This run uses the ASAP7 PDK with modified .lib files. The gates' delay, capacitance and power values were changed, so the results differ from those of the original ASAP7. The other PDK files (.lef, .gds, wire RC) are unchanged.

$ cat src/rtl/score_counter.sv
// score_counter
//   Runner-game score keeper. Counts displayed frames while a run is in
//   progress and converts every UNIT_DISTANCE counted frames into one BCD
//   score point, saturating at 99. Optionally tracks a high score.
//
//   Parameters
//     UNIT_DISTANCE  frame ticks per score point, 1..255 (default 30)
//
//   Ports
//     Clk          system clock, rising edge
//     Reset_n      asynchronous active-low reset
//     playing      1 while a run is in progress
//     frame_tick   one-cycle pulse per displayed frame
//     score_tens   BCD tens of current score
//     score_ones   BCD ones of current score
//     hi_tens      BCD tens of high score (0 when high score disabled)
//     hi_ones      BCD ones of high score (0 when high score disabled)
//     new_record   one-cycle pulse when the high score is replaced
//     state_o      FSM state for debug (IDLE=0, RUN=1, OVER=2)
//
//   Build option
//     SCORE_HISCORE_EN  define to build the high-score registers/comparator
//
//   state | meaning
//   IDLE  | after reset, waiting for the first run
//   RUN   | run in progress, frames are counted into the score
//   OVER  | run ended, score frozen until the next run starts
module score_counter #(
  parameter int UNIT_DISTANCE = 30
) (
  input  logic       Clk,
  input  logic       Reset_n,
  input  logic       playing,
  input  logic       frame_tick,
  output logic [3:0] score_tens,
  output logic [3:0] score_ones,
  output logic [3:0] hi_tens,
  output logic [3:0] hi_ones,
  output logic       new_record,
  output logic [1:0] state_o
);

  typedef enum logic [1:0] {
    IDLE = 2'd0,
    RUN  = 2'd1,
    OVER = 2'd2
  } state_t;

  localparam logic [7:0] SUB_LAST = 8'(UNIT_DISTANCE - 1);

  state_t     state;
  logic [7:0] sub_cnt;

  assign state_o = state;

  always_ff @(posedge Clk or negedge Reset_n) begin
    if (!Reset_n) begin
      state      <= IDLE;
      sub_cnt    <= 8'd0;
      score_tens <= 4'd0;
      score_ones <= 4'd0;
    end else begin
      case (state)
        IDLE, OVER: begin
          if (playing) begin
            state      <= RUN;
            sub_cnt    <= 8'd0;
            score_tens <= 4'd0;
            score_ones <= 4'd0;
          end
        end
        RUN: begin
          // A tick arriving in the same cycle playing drops is discarded.
          if (!playing) begin
            state <= OVER;
          end else if (frame_tick) begin
            if (sub_cnt == SUB_LAST) begin
              sub_cnt <= 8'd0;
              if (score_ones != 4'd9) begin
                score_ones <= score_ones + 4'd1;
              end else if (score_tens != 4'd9) begin
                score_ones <= 4'd0;
                score_tens <= score_tens + 4'd1;
              end
              // 99 holds: neither digit changes.
            end else begin
              sub_cnt <= sub_cnt + 8'd1;
            end
          end
        end
        default: state <= IDLE;
      endcase
    end
  end

`ifdef SCORE_HISCORE_EN
  // The RUN->OVER edge is the only place a score becomes final. Packed BCD
  // digits compare correctly as a plain 8-bit magnitude (tens above ones).
  always_ff @(posedge Clk or negedge Reset_n) begin
    if (!Reset_n) begin
      hi_tens    <= 4'd0;
      hi_ones    <= 4'd0;
      new_record <= 1'b0;
    end else begin
      new_record <= 1'b0;
      if (state == RUN && !playing &&
          {score_tens, score_ones} > {hi_tens, hi_ones}) begin
        hi_tens    <= score_tens;
        hi_ones    <= score_ones;
        new_record <= 1'b1;
      end
    end
  end
`else
  assign hi_tens    = 4'd0;
  assign hi_ones    = 4'd0;
  assign new_record = 1'b0;
`endif

endmodule

$ cat config.mk
export PLATFORM = asap7
export DESIGN_NAME = score_counter
export DESIGN_NICKNAME = d
export VERILOG_FILES = /design/src/rtl/score_counter.sv
export SDC_FILE = /design/constraint.sdc
export NUM_CORES = 1
export LEC_CHECK = 0
export BC_NLDM_LIB_FILES = /design/modified/asap7sc7p5t_AO_RVT_FF_nldm_211120.lib /design/modified/asap7sc7p5t_INVBUF_RVT_FF_nldm_220122.lib /design/modified/asap7sc7p5t_OA_RVT_FF_nldm_211120.lib /design/modified/asap7sc7p5t_SIMPLE_RVT_FF_nldm_211120.lib /design/modified/asap7sc7p5t_SEQ_RVT_FF_nldm_220123.lib
export CAP_MARGIN = 10
export CORE_MARGIN = 2
export CORE_UTILIZATION = 55
export CORNER = BC
export CTS_CLUSTER_SIZE = 10
export DETAILED_ROUTE_END_ITERATION = 8
export DONT_BUFFER_PORTS = 1
export PLACE_DENSITY_LB_ADDON = 0.15
export SLEW_MARGIN = 40
export SYNTH_ARGS = -nofsm -noshare
export SYNTH_HDL_FRONTEND = slang
export SYNTH_SLANG_ARGS = --single-unit
$ cat constraint.sdc
# times in ps, capacitances in fF
create_clock -name Clk -period 240 [get_ports Clk]
set_input_delay 36 -clock Clk [delete_from_list [all_inputs] [get_ports Clk]]
set_output_delay 36 -clock Clk [all_outputs]
set_load 0.5 [all_outputs]
$ cat asap7_excerpts/config.mk
# From asap7/config.mk (excerpt)
# A value set with ?= is a default, which the design's own settings replace.
export DONT_USE_CELLS          = *x1p*_ASAP7* *xp*_ASAP7*
export DONT_USE_CELLS          += SDF* ICG*
export PLACE_DENSITY ?= 0.60
export MIN_ROUTING_LAYER       ?= M2
export MIN_CLK_ROUTING_LAYER   ?= M4
export MAX_ROUTING_LAYER       ?= M7
$ cat asap7_excerpts/tech.lef
# From asap7/lef/asap7_tech_1x_201209.lef (excerpt)
LAYER M1
  TYPE ROUTING ;
  DIRECTION VERTICAL ;
  PITCH 0.036 ;
  WIDTH 0.018 ;
END M1
LAYER M2
  TYPE ROUTING ;
  DIRECTION HORIZONTAL ;
  WIDTH 0.018 ;
  PITCH 0.045 0.036 ;
END M2
LAYER M3
  TYPE ROUTING ;
  DIRECTION VERTICAL ;
  PITCH 0.036 ;
  WIDTH 0.018 ;
END M3
LAYER M4
  TYPE ROUTING ;
  DIRECTION HORIZONTAL ;
  PITCH 0.048 ;
  WIDTH 0.024 ;
END M4
LAYER M5
  TYPE ROUTING ;
  DIRECTION VERTICAL ;
  PITCH 0.048 ;
  WIDTH 0.024 ;
END M5
LAYER M6
  TYPE ROUTING ;
  DIRECTION HORIZONTAL ;
  PITCH 0.064 ;
  WIDTH 0.032 ;
END M6
LAYER M7
  TYPE ROUTING ;
  DIRECTION VERTICAL ;
  PITCH 0.064 ;
  WIDTH 0.032 ;
  TYPE ROUTING ;
  DIRECTION VERTICAL ;
END M7
# From asap7/lef/asap7sc7p5t_28_R_1x_220121a.lef (excerpt)
SITE asap7sc7p5t
  CLASS CORE ;
  SIZE 0.054 BY 0.270 ;
END asap7sc7p5t
$ cat asap7_excerpts/setRC.tcl
# From asap7/setRC.tcl (excerpt)
# Resistance in kohm and capacitance in fF, per um of wire. Final timing uses extracted values instead.
set_layer_rc -layer M2 -resistance 4.62311E-02 -capacitance 1.84542E-01
set_layer_rc -layer M3 -resistance 3.63251E-02 -capacitance 1.53955E-01
set_layer_rc -layer M4 -resistance 2.03083E-02 -capacitance 1.89434E-01
set_layer_rc -layer M5 -resistance 1.93005E-02 -capacitance 1.71593E-01
set_layer_rc -layer M6 -resistance 1.18619E-02 -capacitance 1.76146E-01
set_layer_rc -layer M7 -resistance 1.25311E-02 -capacitance 1.47030E-01
set_wire_rc -signal -resistance 3.23151E-02 -capacitance 1.73323E-01
set_wire_rc -clock -resistance 5.13971E-02 -capacitance 1.44549E-01
$ cat asap7_excerpts/modified/cells.lib
/* Modified .lib (not the original ASAP7 values) */
/* An excerpt, not the whole library; the values are the modified ones that the flow read. It holds,
   for a selection of cell families, the type with the most total area after synthesis of run 1.
   Some cells of the worst setup path after synthesis of run 1 are included. Delay tables are given
   for some arcs of that path, cut to the rows and columns near its slews and loads. Of an arc's
   conditions, only those that set its delay on the path are kept. The other tables are samples, cut
   to their first index points. Units and nominal conditions, the same in each file, are given once.
   Other cells, attributes and tables are omitted. */
/* /design/modified/asap7sc7p5t_AO_RVT_FF_nldm_211120.lib (modified) */
library (asap7sc7p5t_AO_RVT_FF_nldm_211120) {
  delay_model : table_lookup;
  capacitive_load_unit (1,ff);
  leakage_power_unit : "1pW";
  time_unit : "1ps";
  voltage_unit : "1V";
  nom_voltage : 0.77;
  lu_table_template (delay_template_7x7_x1) {
    variable_1 : input_net_transition;
    variable_2 : total_output_net_capacitance;
  }
  power_lut_template (power_template_7x7_x1) {
    variable_1 : input_transition_time;
    variable_2 : total_output_net_capacitance;
  }
  cell (AO21x1_ASAP7_75t_R) {
    area : 0.08748;
    leakage_power () {
      value : 39.3672;
    }
    pin (Y) {
      direction : output;
      function : "(A1 * A2) + (B)";
      timing () {
        related_pin : "B";
        timing_sense : positive_unate;
        timing_type : combinational;
        when : "(!A1 * A2)";
        cell_fall (delay_template_7x7_x1) {
          index_1 ("40, 80");
          index_2 ("0.72, 1.44, 2.88, 5.76");
          values ( \
            "20.9862, 23.2311, 27.0357, 33.8819", \
            "25.7064, 28.0588, 31.9899, 38.9736" \
          );
        }
      }
      internal_power () {
        related_pin : "B";
        when : "(!A1 * !A2)";
        rise_power (power_template_7x7_x1) {
          index_1 ("5, 10, 20");
          index_2 ("0.72, 1.44");
          values ( \
            "0.11958, 0.125206", \
            "0.113839, 0.118468", \
            "0.110477, 0.114673" \
          );
        }
      }
    }
    pin (A1) {
      direction : input;
      capacitance : 0.570407;
    }
    pin (A2) {
      direction : input;
      capacitance : 0.583439;
    }
    pin (B) {
      direction : input;
      capacitance : 0.583706;
    }
  }
}
/* /design/modified/asap7sc7p5t_INVBUF_RVT_FF_nldm_220122.lib (modified) */
library (asap7sc7p5t_INVBUF_RVT_FF_nldm_211120) {
  lu_table_template (delay_template_7x7_x1) {
    variable_1 : input_net_transition;
    variable_2 : total_output_net_capacitance;
  }
  power_lut_template (power_template_7x7_x1) {
    variable_1 : input_transition_time;
    variable_2 : total_output_net_capacitance;
  }
  cell (BUFx2_ASAP7_75t_R) {
    area : 0.0729;
    leakage_power () {
      value : 51.3174;
    }
    pin (Y) {
      direction : output;
      function : "A";
      timing () {
        related_pin : "A";
        timing_sense : positive_unate;
        timing_type : combinational;
        cell_rise (delay_template_7x7_x1) {
          index_1 ("5, 10");
          index_2 ("1.44, 2.88");
          values ( \
            "12.3197, 14.54", \
            "13.8, 16.0146" \
          );
        }
      }
      internal_power () {
        related_pin : "A";
        rise_power (power_template_7x7_x1) {
          index_1 ("5, 10, 20");
          index_2 ("1.44, 2.88, 5.76");
          values ( \
            "0.164474, 0.17198, 0.179946", \
            "0.159551, 0.166087, 0.173671", \
            "0.155371, 0.159937, 0.164" \
          );
        }
      }
    }
    pin (A) {
      direction : input;
      capacitance : 0.473174;
    }
  }
  cell (INVx1_ASAP7_75t_R) {
    area : 0.04374;
    leakage_power () {
      value : 24.4622;
    }
    pin (Y) {
      direction : output;
      function : "!A";
      timing () {
        related_pin : "A";
        timing_sense : negative_unate;
        timing_type : combinational;
        cell_rise (delay_template_7x7_x1) {
          index_1 ("5, 10");
          index_2 ("0.72, 1.44, 2.88");
          values ( \
            "4.99362, 6.89237, 10.6104", \
            "6.41468, 8.50924, 12.2106" \
          );
        }
      }
    }
    pin (A) {
      direction : input;
      capacitance : 0.64953;
    }
  }
}
/* /design/modified/asap7sc7p5t_OA_RVT_FF_nldm_211120.lib (modified) */
library (asap7sc7p5t_OA_RVT_FF_nldm_211120) {
  lu_table_template (delay_template_7x7_x1) {
    variable_1 : input_net_transition;
    variable_2 : total_output_net_capacitance;
  }
  cell (OAI21x1_ASAP7_75t_R) {
    area : 0.11664;
    leakage_power () {
      value : 77.8384;
    }
    pin (Y) {
      direction : output;
      function : "(!A1 * !A2) + (!B)";
      timing () {
        related_pin : "A1";
        timing_sense : negative_unate;
        timing_type : combinational;
        cell_rise (delay_template_7x7_x1) {
          index_1 ("5, 10");
          index_2 ("0.72, 1.44");
          values ( \
            "11.0549, 13.8331", \
            "13.2378, 15.9723" \
          );
        }
      }
    }
    pin (A1) {
      direction : input;
      capacitance : 1.04094;
    }
    pin (A2) {
      direction : input;
      capacitance : 0.906293;
    }
    pin (B) {
      direction : input;
      capacitance : 1.15827;
    }
  }
}
/* /design/modified/asap7sc7p5t_SIMPLE_RVT_FF_nldm_211120.lib (modified) */
library (asap7sc7p5t_SIMPLE_RVT_FF_nldm_250407) {
  lu_table_template (delay_template_7x7) {
    variable_1 : input_net_transition;
    variable_2 : total_output_net_capacitance;
  }
  cell (AND2x2_ASAP7_75t_R) {
    area : 0.08748;
    pin (Y) {
      direction : output;
      function : "(A * B)";
      timing () {
        related_pin : "B";
        timing_sense : positive_unate;
        timing_type : combinational;
        cell_rise (delay_template_7x7) {
          index_1 ("5, 10, 20");
          index_2 ("1.44, 2.88");
          values ( \
            "26.0492, 30.5446", \
            "28.6532, 33.1291", \
            "33.4265, 37.9" \
          );
        }
      }
    }
    pin (A) {
      direction : input;
      capacitance : 0.458077;
    }
    pin (B) {
      direction : input;
      capacitance : 0.467379;
    }
  }
  cell (AND3x1_ASAP7_75t_R) {
    area : 0.08748;
    cell_leakage_power : 47.0721;
    leakage_power () {
      value : 47.0721;
    }
    pin (Y) {
      direction : output;
      function : "(A * B * C)";
    }
    pin (A) {
      direction : input;
      capacitance : 0.529191;
    }
    pin (B) {
      direction : input;
      capacitance : 0.496082;
    }
    pin (C) {
      direction : input;
      capacitance : 0.522788;
    }
  }
  cell (NAND2x1_ASAP7_75t_R) {
    area : 0.08748;
    cell_leakage_power : 35.0509;
    leakage_power () {
      value : 35.0509;
    }
    pin (Y) {
      direction : output;
      function : "(!A) + (!B)";
      timing () {
        related_pin : "B";
        timing_sense : negative_unate;
        timing_type : combinational;
        cell_rise (delay_template_7x7) {
          index_1 ("10, 20, 40");
          index_2 ("2.88, 5.76");
          values ( \
            "24.1689, 37.6353", \
            "30.0408, 43.532", \
            "39.6701, 55.4825" \
          );
        }
      }
    }
    pin (A) {
      direction : input;
      capacitance : 1.03582;
    }
    pin (B) {
      direction : input;
      capacitance : 1.03733;
    }
  }
  cell (NOR2x1_ASAP7_75t_R) {
    area : 0.08748;
    cell_leakage_power : 43.5793;
    leakage_power () {
      value : 43.5793;
    }
    pin (Y) {
      direction : output;
      function : "(!A * !B)";
      timing () {
        related_pin : "A";
        timing_sense : negative_unate;
        timing_type : combinational;
        cell_rise (delay_template_7x7) {
          index_1 ("5, 10");
          index_2 ("0.72, 1.44, 2.88");
          values ( \
            "10.2966, 13.1634, 18.7704", \
            "12.1461, 15.1044, 20.7394" \
          );
        }
      }
    }
    pin (A) {
      direction : input;
      capacitance : 0.947813;
    }
    pin (B) {
      direction : input;
      capacitance : 0.960645;
    }
  }
  cell (OR4x1_ASAP7_75t_R) {
    area : 0.10206;
    cell_leakage_power : 48.486;
    leakage_power () {
      value : 48.486;
    }
    pin (Y) {
      direction : output;
      function : "(A) + (B) + (C) + (D)";
    }
    pin (A) {
      direction : input;
      capacitance : 0.702915;
    }
    pin (B) {
      direction : input;
      capacitance : 0.6566;
    }
    pin (C) {
      direction : input;
      capacitance : 0.655197;
    }
    pin (D) {
      direction : input;
      capacitance : 0.674574;
    }
  }
  cell (OR5x1_ASAP7_75t_R) {
    area : 0.11664;
    pin (Y) {
      direction : output;
      function : "(A) + (B) + (C) + (D) + (E)";
      timing () {
        related_pin : "E";
        timing_sense : positive_unate;
        timing_type : combinational;
        cell_rise (delay_template_7x7) {
          index_1 ("20, 40, 80");
          index_2 ("1.44, 2.88");
          values ( \
            "20.2782, 24.2009", \
            "24.6648, 28.5866", \
            "30.4681, 34.4315" \
          );
        }
      }
    }
    pin (A) {
      direction : input;
      capacitance : 0.607054;
    }
    pin (B) {
      direction : input;
      capacitance : 0.559051;
    }
    pin (C) {
      direction : input;
      capacitance : 0.556907;
    }
    pin (D) {
      direction : input;
      capacitance : 0.557342;
    }
    pin (E) {
      direction : input;
      capacitance : 0.600964;
    }
  }
  cell (TIEHIx1_ASAP7_75t_R) {
    area : 0.04374;
    cell_leakage_power : 0.56215;
    leakage_power () {
      value : 0.56215;
    }
    pin (H) {
      direction : output;
      function : "1";
    }
  }
  cell (XOR2x2_ASAP7_75t_R) {
    area : 0.16038;
    cell_leakage_power : 83.5916;
    leakage_power () {
      value : 83.5916;
    }
    pin (Y) {
      direction : output;
      function : "(A * !B) + (!A * B)";
      timing () {
        related_pin : "B";
        timing_sense : non_unate;
        timing_type : combinational;
        cell_rise (delay_template_7x7) {
          index_1 ("5, 10, 20");
          index_2 ("1.44, 2.88");
          values ( \
            "30.1705, 33.4956", \
            "32.248, 35.5826", \
            "36.0074, 39.3391" \
          );
        }
      }
    }
    pin (A) {
      direction : input;
      capacitance : 0.936076;
    }
    pin (B) {
      direction : input;
      capacitance : 1.01684;
    }
  }
}
/* /design/modified/asap7sc7p5t_SEQ_RVT_FF_nldm_220123.lib (modified) */
library (asap7sc7p5t_SEQ_RVT_FF_nldm_220123) {
  lu_table_template (delay_template_7x7) {
    variable_1 : input_net_transition;
    variable_2 : total_output_net_capacitance;
  }
  power_lut_template (passive_power_template_7x1) {
    variable_1 : input_transition_time;
  }
  cell (DFFASRHQNx1_ASAP7_75t_R) {
    area : 0.37908;
    leakage_power () {
      value : 95.3355;
    }
    pin (QN) {
      direction : output;
      function : "IQN";
      timing () {
        related_pin : "CLK";
        timing_sense : non_unate;
        timing_type : rising_edge;
        cell_fall (delay_template_7x7) {
          index_1 ("5, 10");
          index_2 ("2.88, 5.76, 11.52");
          values ( \
            "58.9133, 71.0513, 90.6264", \
            "60.8511, 72.9854, 92.5597" \
          );
        }
      }
    }
    pin (CLK) {
      direction : input;
      capacitance : 0.372332;
      internal_power () {
        when : "(!D * !RESETN * !SETN * !QN)";
        rise_power (passive_power_template_7x1) {
          index_1 ("5, 10");
          values ( \
            "0.24084, 0.237355" \
          );
        }
      }
    }
    pin (D) {
      direction : input;
      capacitance : 0.461337;
    }
    pin (RESETN) {
      direction : input;
      capacitance : 0.594153;
    }
    pin (SETN) {
      direction : input;
      capacitance : 0.8617;
    }
    ff (IQN,IQNN) {
      clear : "!SETN";
      clocked_on : "CLK";
      next_state : "!D";
      preset : "!RESETN";
    }
  }
}
Results with the modified .lib:
* Yosys cells after proc, flatten, opt, wreduce, memory -nomap -nowiden *
Cells that the tools add are included.

cells by class
  add/sub/neg operators = 3
  reductions and logical operators = 7
  muxes and demuxes = 21
  equal/unequal tests = 13

operators by type and width
  operator                                        count
  two-way mux 4 bit                               11
  two-way mux 8 bit                               4
  case mux 4 bit (2 select lines)                 2
  case mux 8 bit (2 select lines)                 1
  != test 2 bit (second input constant)           7
  adder 4 x 1 -> 4 bit (second input constant)    2
  adder 8 x 1 -> 8 bit (second input constant)    1
  == test 8 x 5 -> 1 bit (second input constant)  1
  != test 4 bit (second input constant)           2
  AND reduction 7 bit                             1
  AND reduction 6 bit                             1
  two-way mux 2 bit                               2
  case mux 2 bit (2 select lines)                 1
  AND reduction 4 bit                             1
  != test 3 bit (second input constant)           1
  == test 2 x 1 -> 1 bit (second input constant)  1
  == test 2 bit (second input constant)           1
  zero test 2 bit                                 1
  AND reduction 2 bit                             1
  nonzero test 2 bit                              1
  OR reduction 2 bit                              1

storage, ports and cells
  logic and storage cells = 48
  input bits = 4
  output and inout port bits = 19
  register bits after elaboration = 18

* Longest topological paths before layout *
Gate-level depths: netlist of run 1.

  word-level depth = 7
  depth in mapped cells = 6
  mapped depth without buffers = 5

* Worst setup path before layout of run 1 *
Ideal clock, no wire load.

  path type = reg2reg
  start = register state[0] (netlist: state_o[0])
  end = register sub_cnt[4]
  path slack = 13.0 ps
  period minus slack after synthesis = 227.0 ps
  setup time = 18.9 ps
  cell stages (with the launch flop) = 6
  arrival = 208.1 ps
  buffers on the path = 0
  required time = 221.1 ps
  cell sequence = DFFASRHQNx1 -> AO21x1 -> NAND2x1 -> OR5x1 -> XOR2x2 -> AND2x2

on the way
  word-level cells in the longest chain between the ends = 4
  elaborated cells between the ends (all ways) = 10
  those cells by class = 5 x eq/ne; 1 x mux; 4 x reduce/logical

ends and longest elaborated chain
  what                                                                  RTL line  source
  start, declared                                                       51        state_t state;
  start signal, assigned                                                58        state <= IDLE;
  start signal, assigned                                                66        state <= RUN;
  start signal, assigned                                                75        state <= OVER;
  == test 2 bit / zero test 2 bit (equally long branches)               63        case (state)
  OR reduction 2 bit                                                    63
  != test 2 bit (no line) / nonzero test 2 bit (equally long branches)  --
  AND reduction 4 bit (no line)                                         --
  end signal, assigned                                                  87        sub_cnt <= sub_cnt + 8'd1;
  end, declared                                                         52        logic [7:0] sub_cnt;

Parallel ways exist; a longest one is shown, timed or not.
A chain may end at the register's enable or synchronous reset.

* Worst setup path after layout of run 1 *
  start = register state[1] (netlist: state_o[1])
  end = register sub_cnt[7]

Same word-level chain as after synthesis.

* Cells and area after synthesis of run 1, for the excerpt's cell types *
instances and area
  cell type         count  area of all instances (um^2)
  DFFASRHQNx1       18     6.823
  AO21x1            11     0.962
  BUFx2             11     0.802
  OAI21x1           6      0.700
  NAND2x1           7      0.612
  OR4x1             6      0.612
  INVx1             13     0.569
  AND3x1            6      0.525
  AND2x2            4      0.350
  OR5x1             3      0.350
  XOR2x2            2      0.321
  NOR2x1            3      0.262
  TIEHIx1           1      0.044
  other types (17)  27     2.974
  all cells         118    15.907

* Cell delays on the worst setup path before layout of run 1 *
Ideal clock, no wire load.

start of the path
  path type = reg2reg
  clock arrival at the launching flip-flop = 0.0 ps

arcs
  cell type    timing arc  edges       slew at the input (ps)  fanout  output load (fF)  arc delay (ps)
  DFFASRHQNx1  CLK->QN     rise->fall  0.0                     5       4.06              62.0
  AO21x1       B->Y        fall->fall  40.9                    2       1.50              23.5
  NAND2x1      B->Y        fall->rise  11.3                    8       5.70              38.1
  OR5x1        E->Y        rise->rise  67.6                    2       1.51              28.9
  XOR2x2       B->Y        rise->rise  12.9                    1       0.47              31.1
  AND2x2       B->Y        rise->rise  8.0                     1       0.46              24.6

end of the path
  arrival = 208.1 ps
  required time = 221.1 ps
  path slack = 13.0 ps

Results with the modified .lib:
==> results.ini, run 1 <==
[outcome]
status=completed

[placement]
io_buffers=0
gp_congestion=0.536
dpl_worst_slack_ps=9.18
hpwl_um=244

[synth]
yosys_warnings=1
synth_largest_area_cell=DFFASRHQNx1
synth_area_sq_um=15.9
syn_inst=118
ys_seq_area_share_pct=42.9
syn_avg_cell_area_sq_um=0.135
ys_types=30
synth_top_area_share_pct=42.9
synth_common_cells=18 x DFFASRHQNx1, 13 x INVx1, 11 x AO21x1, 11 x BUFx2, 7 x NAND2x1
async_flop_share_pct=100
ys_top_cells_by_area=DFFASRHQNx1 43%, AO21x1 6.0%, BUFx2 5.0%
yosysMostFrequentCell=DFFASRHQNx1
ys_ff_latch=18
ys.flop_type=DFFASRHQNx1

[timing]
fin_skew_ps=1.60
rsz0062_at_grt=false
worst_pin_slew_ps=80.8
slew_viol_final=0
setup_viol=0
fmax_mhz=4280
post-route-min-period_ps=234
finalWorstSetupSlack_ps=6.10
fin_tns_setup_ps=0
slew_headroom_pct=74.8
finalHoldViolCount=0
period_share_pct=97.5

[floorplanning]
row_count=19
pin_count=23
start_util_pct=58.6
die_w_um=9.38
die_y_um=9.38
die-area_sq_um=87.9
fp.coreArea_sq_um=27.1

[setup_path]
worstPathArrival_ps=249
cp-start-kind=register
crit_path_start=state_o[1]
rr_startpoint=state_o[1]
critical_path_required_ps=255
path_max_fanout=5
critPathKind=register to register
worstSetupEndpointType=register

[routing]
ant_nets=0
first_pass_iters=3
drc=0
drt_iter0_markers=18
routed-wl-m4_um=29
routedLengthm2_um=93
wl_m3_um=160
vias_per_cell=6.35
vias=1162
routed_wl_um=304
wire_per_inst_um=1.66

[clocking]
clockBufferDepth=2
path_clk_slew_ps=17
clock-sinks=18
cts_tree=built
clk_latency_ps=29
numCtsBuffers=3
cts-root-buf=BUFx2
htree_levels=1

[flow_run]
max_cap_viol_count=0

[global_route]
grt.total_usage_pct=4.24
grt_pass1_wl_um=487
grt_start_max_net_pins=19
first_global_vias=1069
grt_overflow=0

[finish]
drive_gt1_share_pct=20.7
antenna_cells=0
syn_to_final_growth_pct=15.1
finalNetCount=151

[power]
vdd_ir_drop_max_mv=4.28
p_leak_nw=4.87
powerDensity_nw_per_um2=10200

[min_path]
hold_class=input port to async pin

==> kinds of logic (layout without fill, tap and decap cells) <==
| logic type | count (synthesis) | count (layout) | share of synthesized area, % |
|---|---|---|---|
| other cells | 2 | 27 | 0.550 |
| simple gates | 38 | 38 | 23.0 |
| buf+inv | 26 | 28 | 9.90 |
| xor+xnor | 2 | 2 | 2.02 |
| flops | 18 | 18 | 42.9 |
| compound gates | 32 | 32 | 21.6 |
==> cell usage in the layout, fill, tap and decap left out, types with 2 or more instances in the layout <==
cell          n
NOR2x1        3
AND3x1        6
BUFx2         5
OR4x1         6
OR3x1         4
OR5x1         3
OA21x2        4
AOI21x1       3
XOR2x2        2
DFFASRHQNx1  18
AO21x1       11
TIELOx1       9
TIEHIx1      18
AO32x1        2
BUFx3         9
OAI21x1       6
OA211x2       2
INVx1        13
NAND2x1       7
AND2x2        4
==> sequential cells by signal, indices dropped and copies added, names as in the netlist <==
name,cells
score_tens,4
score_ones,4
sub_cnt,8
state_o,2
==> report_power, final <==
group          internal (mW)  switching, mW  leakage [nW]  total (mW)
Sequential            0.0643         0.0112         0.934      0.0755
Combinational         0.0324         0.0405          3.86      0.0730
Clock                 0.0124         0.0262        0.0770      0.0386
Total                  0.109         0.0779          4.87       0.187
==> what timing repair did <==
| item | CTS | global route |
|---|---|---|
| hold buffers | 2 | 0 |
| gates resized for setup | 0 | 0 |
| hold endpoints to repair | 19 | 0 |
| setup buffers | 0 | 0 |
==> through the flow <==
stage / instances / hold slack (ps) / util [%] / power, mW / instance area [sq um]
floorplan: 143 / 14.7 / - / 0.137 / 17.0
global placement: 178 / 15.0 / 66.1 / 0.146 / 17.9
detailed placement: 178 / 15.0 / 66.1 / 0.147 / 17.9
CTS: 183 / 2.96 / 67.5 / 0.188 / 18.3
global route: 183 / 1.39 / 67.5 / 0.196 / 18.3
finish: 183 / 1.70 / 67.5 / 0.187 / 18.3
==> routing by layer <==
layer | track usage (%) | vias to the layer above | part of all wire [%]
M3 | 9.33 | 71 | 53
M5 | 1.92 | 0 | 6.9
M1 | - | 433 | -
M2 | 7.28 | 637 | 31
M4 | 2.03 | 21 | 9.5
M6 | 0 | 0 | 0
M7 | 0 | - | 0
==> layout make-up <==
| cell class | instances | area [sq um] |
|---|---|---|
| well taps | 38 | 1.11 |
| flip-flops and latches | 18 | 6.82 |
| clock buffers | 3 | 0.219 |
| inverters | 14 | 0.627 |
| repair buffers | 11 | 0.933 |
| tie cells | 27 | 1.18 |
| multi-input cells | 72 | 7.42 |
| fillers | 166 | 8.84 |
==> worst max-delay path, stage by stage (launching register included) <==
cell and delay [ps]:
DFFASRHQNx1 66, AO21x1 19, AND2x2 40, AND2x2 40, AND4x1 41, AO21x1 13
==> final timing paths <==
kind                       slack (ps)  cells after the start             to
setup / recovery                    6                      5     sub_cnt[7]
min in group Clk                    4                      1     state_o[0]
hold reg to reg                    48                      1  score_tens[3]
max in group asynchronous         225                      1  score_ones[2]
setup reg to reg                    6                      5     sub_cnt[7]
hold / removal                      2                      1  score_ones[3]
Note: power is estimated with default switching activity, not from simulation.
==> inputs of run 2 (changes only) <==
--- a/config.mk
+++ b/config.mk
@@ -13,7 +13,7 @@
 export CTS_CLUSTER_SIZE = 10
 export DETAILED_ROUTE_END_ITERATION = 8
 export DONT_BUFFER_PORTS = 1
-export PLACE_DENSITY_LB_ADDON = 0.15
+export PLACE_DENSITY = 0.72
 export SLEW_MARGIN = 40
 export SYNTH_ARGS = -nofsm -noshare
 export SYNTH_HDL_FRONTEND = slang
Results with the modified .lib:
==> results.ini, run 2 (synthesized netlist as in run 1, its figures left out) <==
[setup_path]
worstPathArrival_ps=243
path_max_fanout=5
critPathKind=register to register
rr_worst_depth=5
r2r_setup_slack_ps=12
r2r_end=score_tens[1]
worstSetupEndpointType=register
rr_startpoint=sub_cnt[3]
critical_path_required_ps=255
cp-start-kind=register

[timing]
finalHoldViolCount=0
fin_tns_setup_ps=0
finalWorstSetupSlack_ps=11.7
slew_headroom_pct=74.4
period_share_pct=95.1
post-route-min-period_ps=228
rsz0062_at_grt=false
fin_skew_ps=1.87
worst_pin_slew_ps=81.9
slew_viol_final=0
fmax_mhz=4380
setup_viol=0
whs_ps=0.619

[global_route]
grt_pass1_wl_um=497
grt_overflow=0
grt.total_usage_pct=4.30
grt_start_max_net_pins=19
first_global_vias=1097

[flow_run]
max_cap_viol_count=0

[floorplanning]
die-area_sq_um=87.9
start_util_pct=58.6
die_y_um=9.38
pin_count=23
row_count=19
fp.coreArea_sq_um=27.1
die_w_um=9.38

[finish]
layout_common_cells=18 x DFFASRHQNx1, 18 x TIEHIx1, 13 x INVx1
final_util_pct=68.0
reg_top3=sub_cnt x8, score_ones x4, score_tens x4
finalNetCount=150
stdcell_area_sq_um=18.5
antenna_cells=0
drive_gt1_share_pct=20.7
registers.top_by_ff_count=sub_cnt
largest_reg_flops=8
syn_to_final_growth_pct=16.0

[routing]
drt_iter0_markers=31
ant_nets=0
vias=1158
routed_wl_um=312
vias_per_cell=6.33
wire_per_inst_um=1.70
drc=0
first_pass_iters=4

[clocking]
numCtsBuffers=3
path_clk_slew_ps=19
cts_resized=0
cts_setup_buffers=0
clockBufferDepth=2
cts_tree=built
cts-root-buf=BUFx2
cts-hold-fix-buffers=2
clk_latency_ps=30
htree_levels=1
clock-sinks=18

[power]
vdd_ir_drop_max_mv=6.02
p_leak_nw=4.93
powerDensity_nw_per_um2=11000

[placement]
dpl_cell_area_sq_um=17.9
io_buffers=0
hpwl_um=251
gp_congestion=0.532
dpl_worst_slack_ps=13.8

[min_path]
hold_class=input port to async pin

[outcome]
status=completed

[run 2: cell types whose count changed in the layout (fill, tap and decap cells not counted)]
cell | previous run | this run
BUFx8 | 0 | 1
BUFx3 | 9 | 7
BUFx6f | 0 | 1
[run 2: through the flow]
step,power [mW],instances
floorplan,0.137,143
global placement,0.147,177
detailed placement,0.148,177
CTS,0.204,183
global route,0.213,183
finish,0.204,183
[run 2: report_power, final]
part,leakage [nW],internal (mW),switching [mW]
clock,0.167,0.0259,0.0291
combinational,3.83,0.0327,0.0406
sequential,0.934,0.0642,0.0111
total,4.93,0.123,0.0808
[run 2: how the worst max path moves through the flow]
stage | to | startpoint | cells after the start | slack [ps]
final | score_tens[1] | sub_cnt[3] | 5 | 12
after global routing | score_tens[2] | sub_cnt[3] | 5 | 7
after detailed placement | score_tens[1] | sub_cnt[3] | 5 | 14
after floorplan | sub_cnt[4] | state_o[0] | 5 | 13
after CTS | score_tens[1] | sub_cnt[3] | 5 | 12
after global placement | score_tens[1] | sub_cnt[3] | 5 | 13
[run 2: cell type report]
type / count / area [sq um]
Fill cell: 147 / 8.69
Multi-Input combinational cell: 72 / 7.42
Sequential cell: 18 / 6.82
Tie cell: 27 / 1.18
Tap cell: 38 / 1.11
Timing Repair Buffer: 10 / 0.904
Inverter: 14 / 0.627
Clock buffer: 4 / 0.394
[run 2: layer usage]
layer	global-route usage [%]	wire length, um
M7	0	0
M6	0	0
M5	1.40	15
M4	1.90	34
M3	8.70	153
M2	8.90	109
[run 2: worst max-delay path, cell delays in order, from the launching register on]
cell and delay, ps:
DFFASRHQNx1 63, OR4x1 30, OR5x1 39, OA21x2 37
OR3x4 34, OAI21x1 8
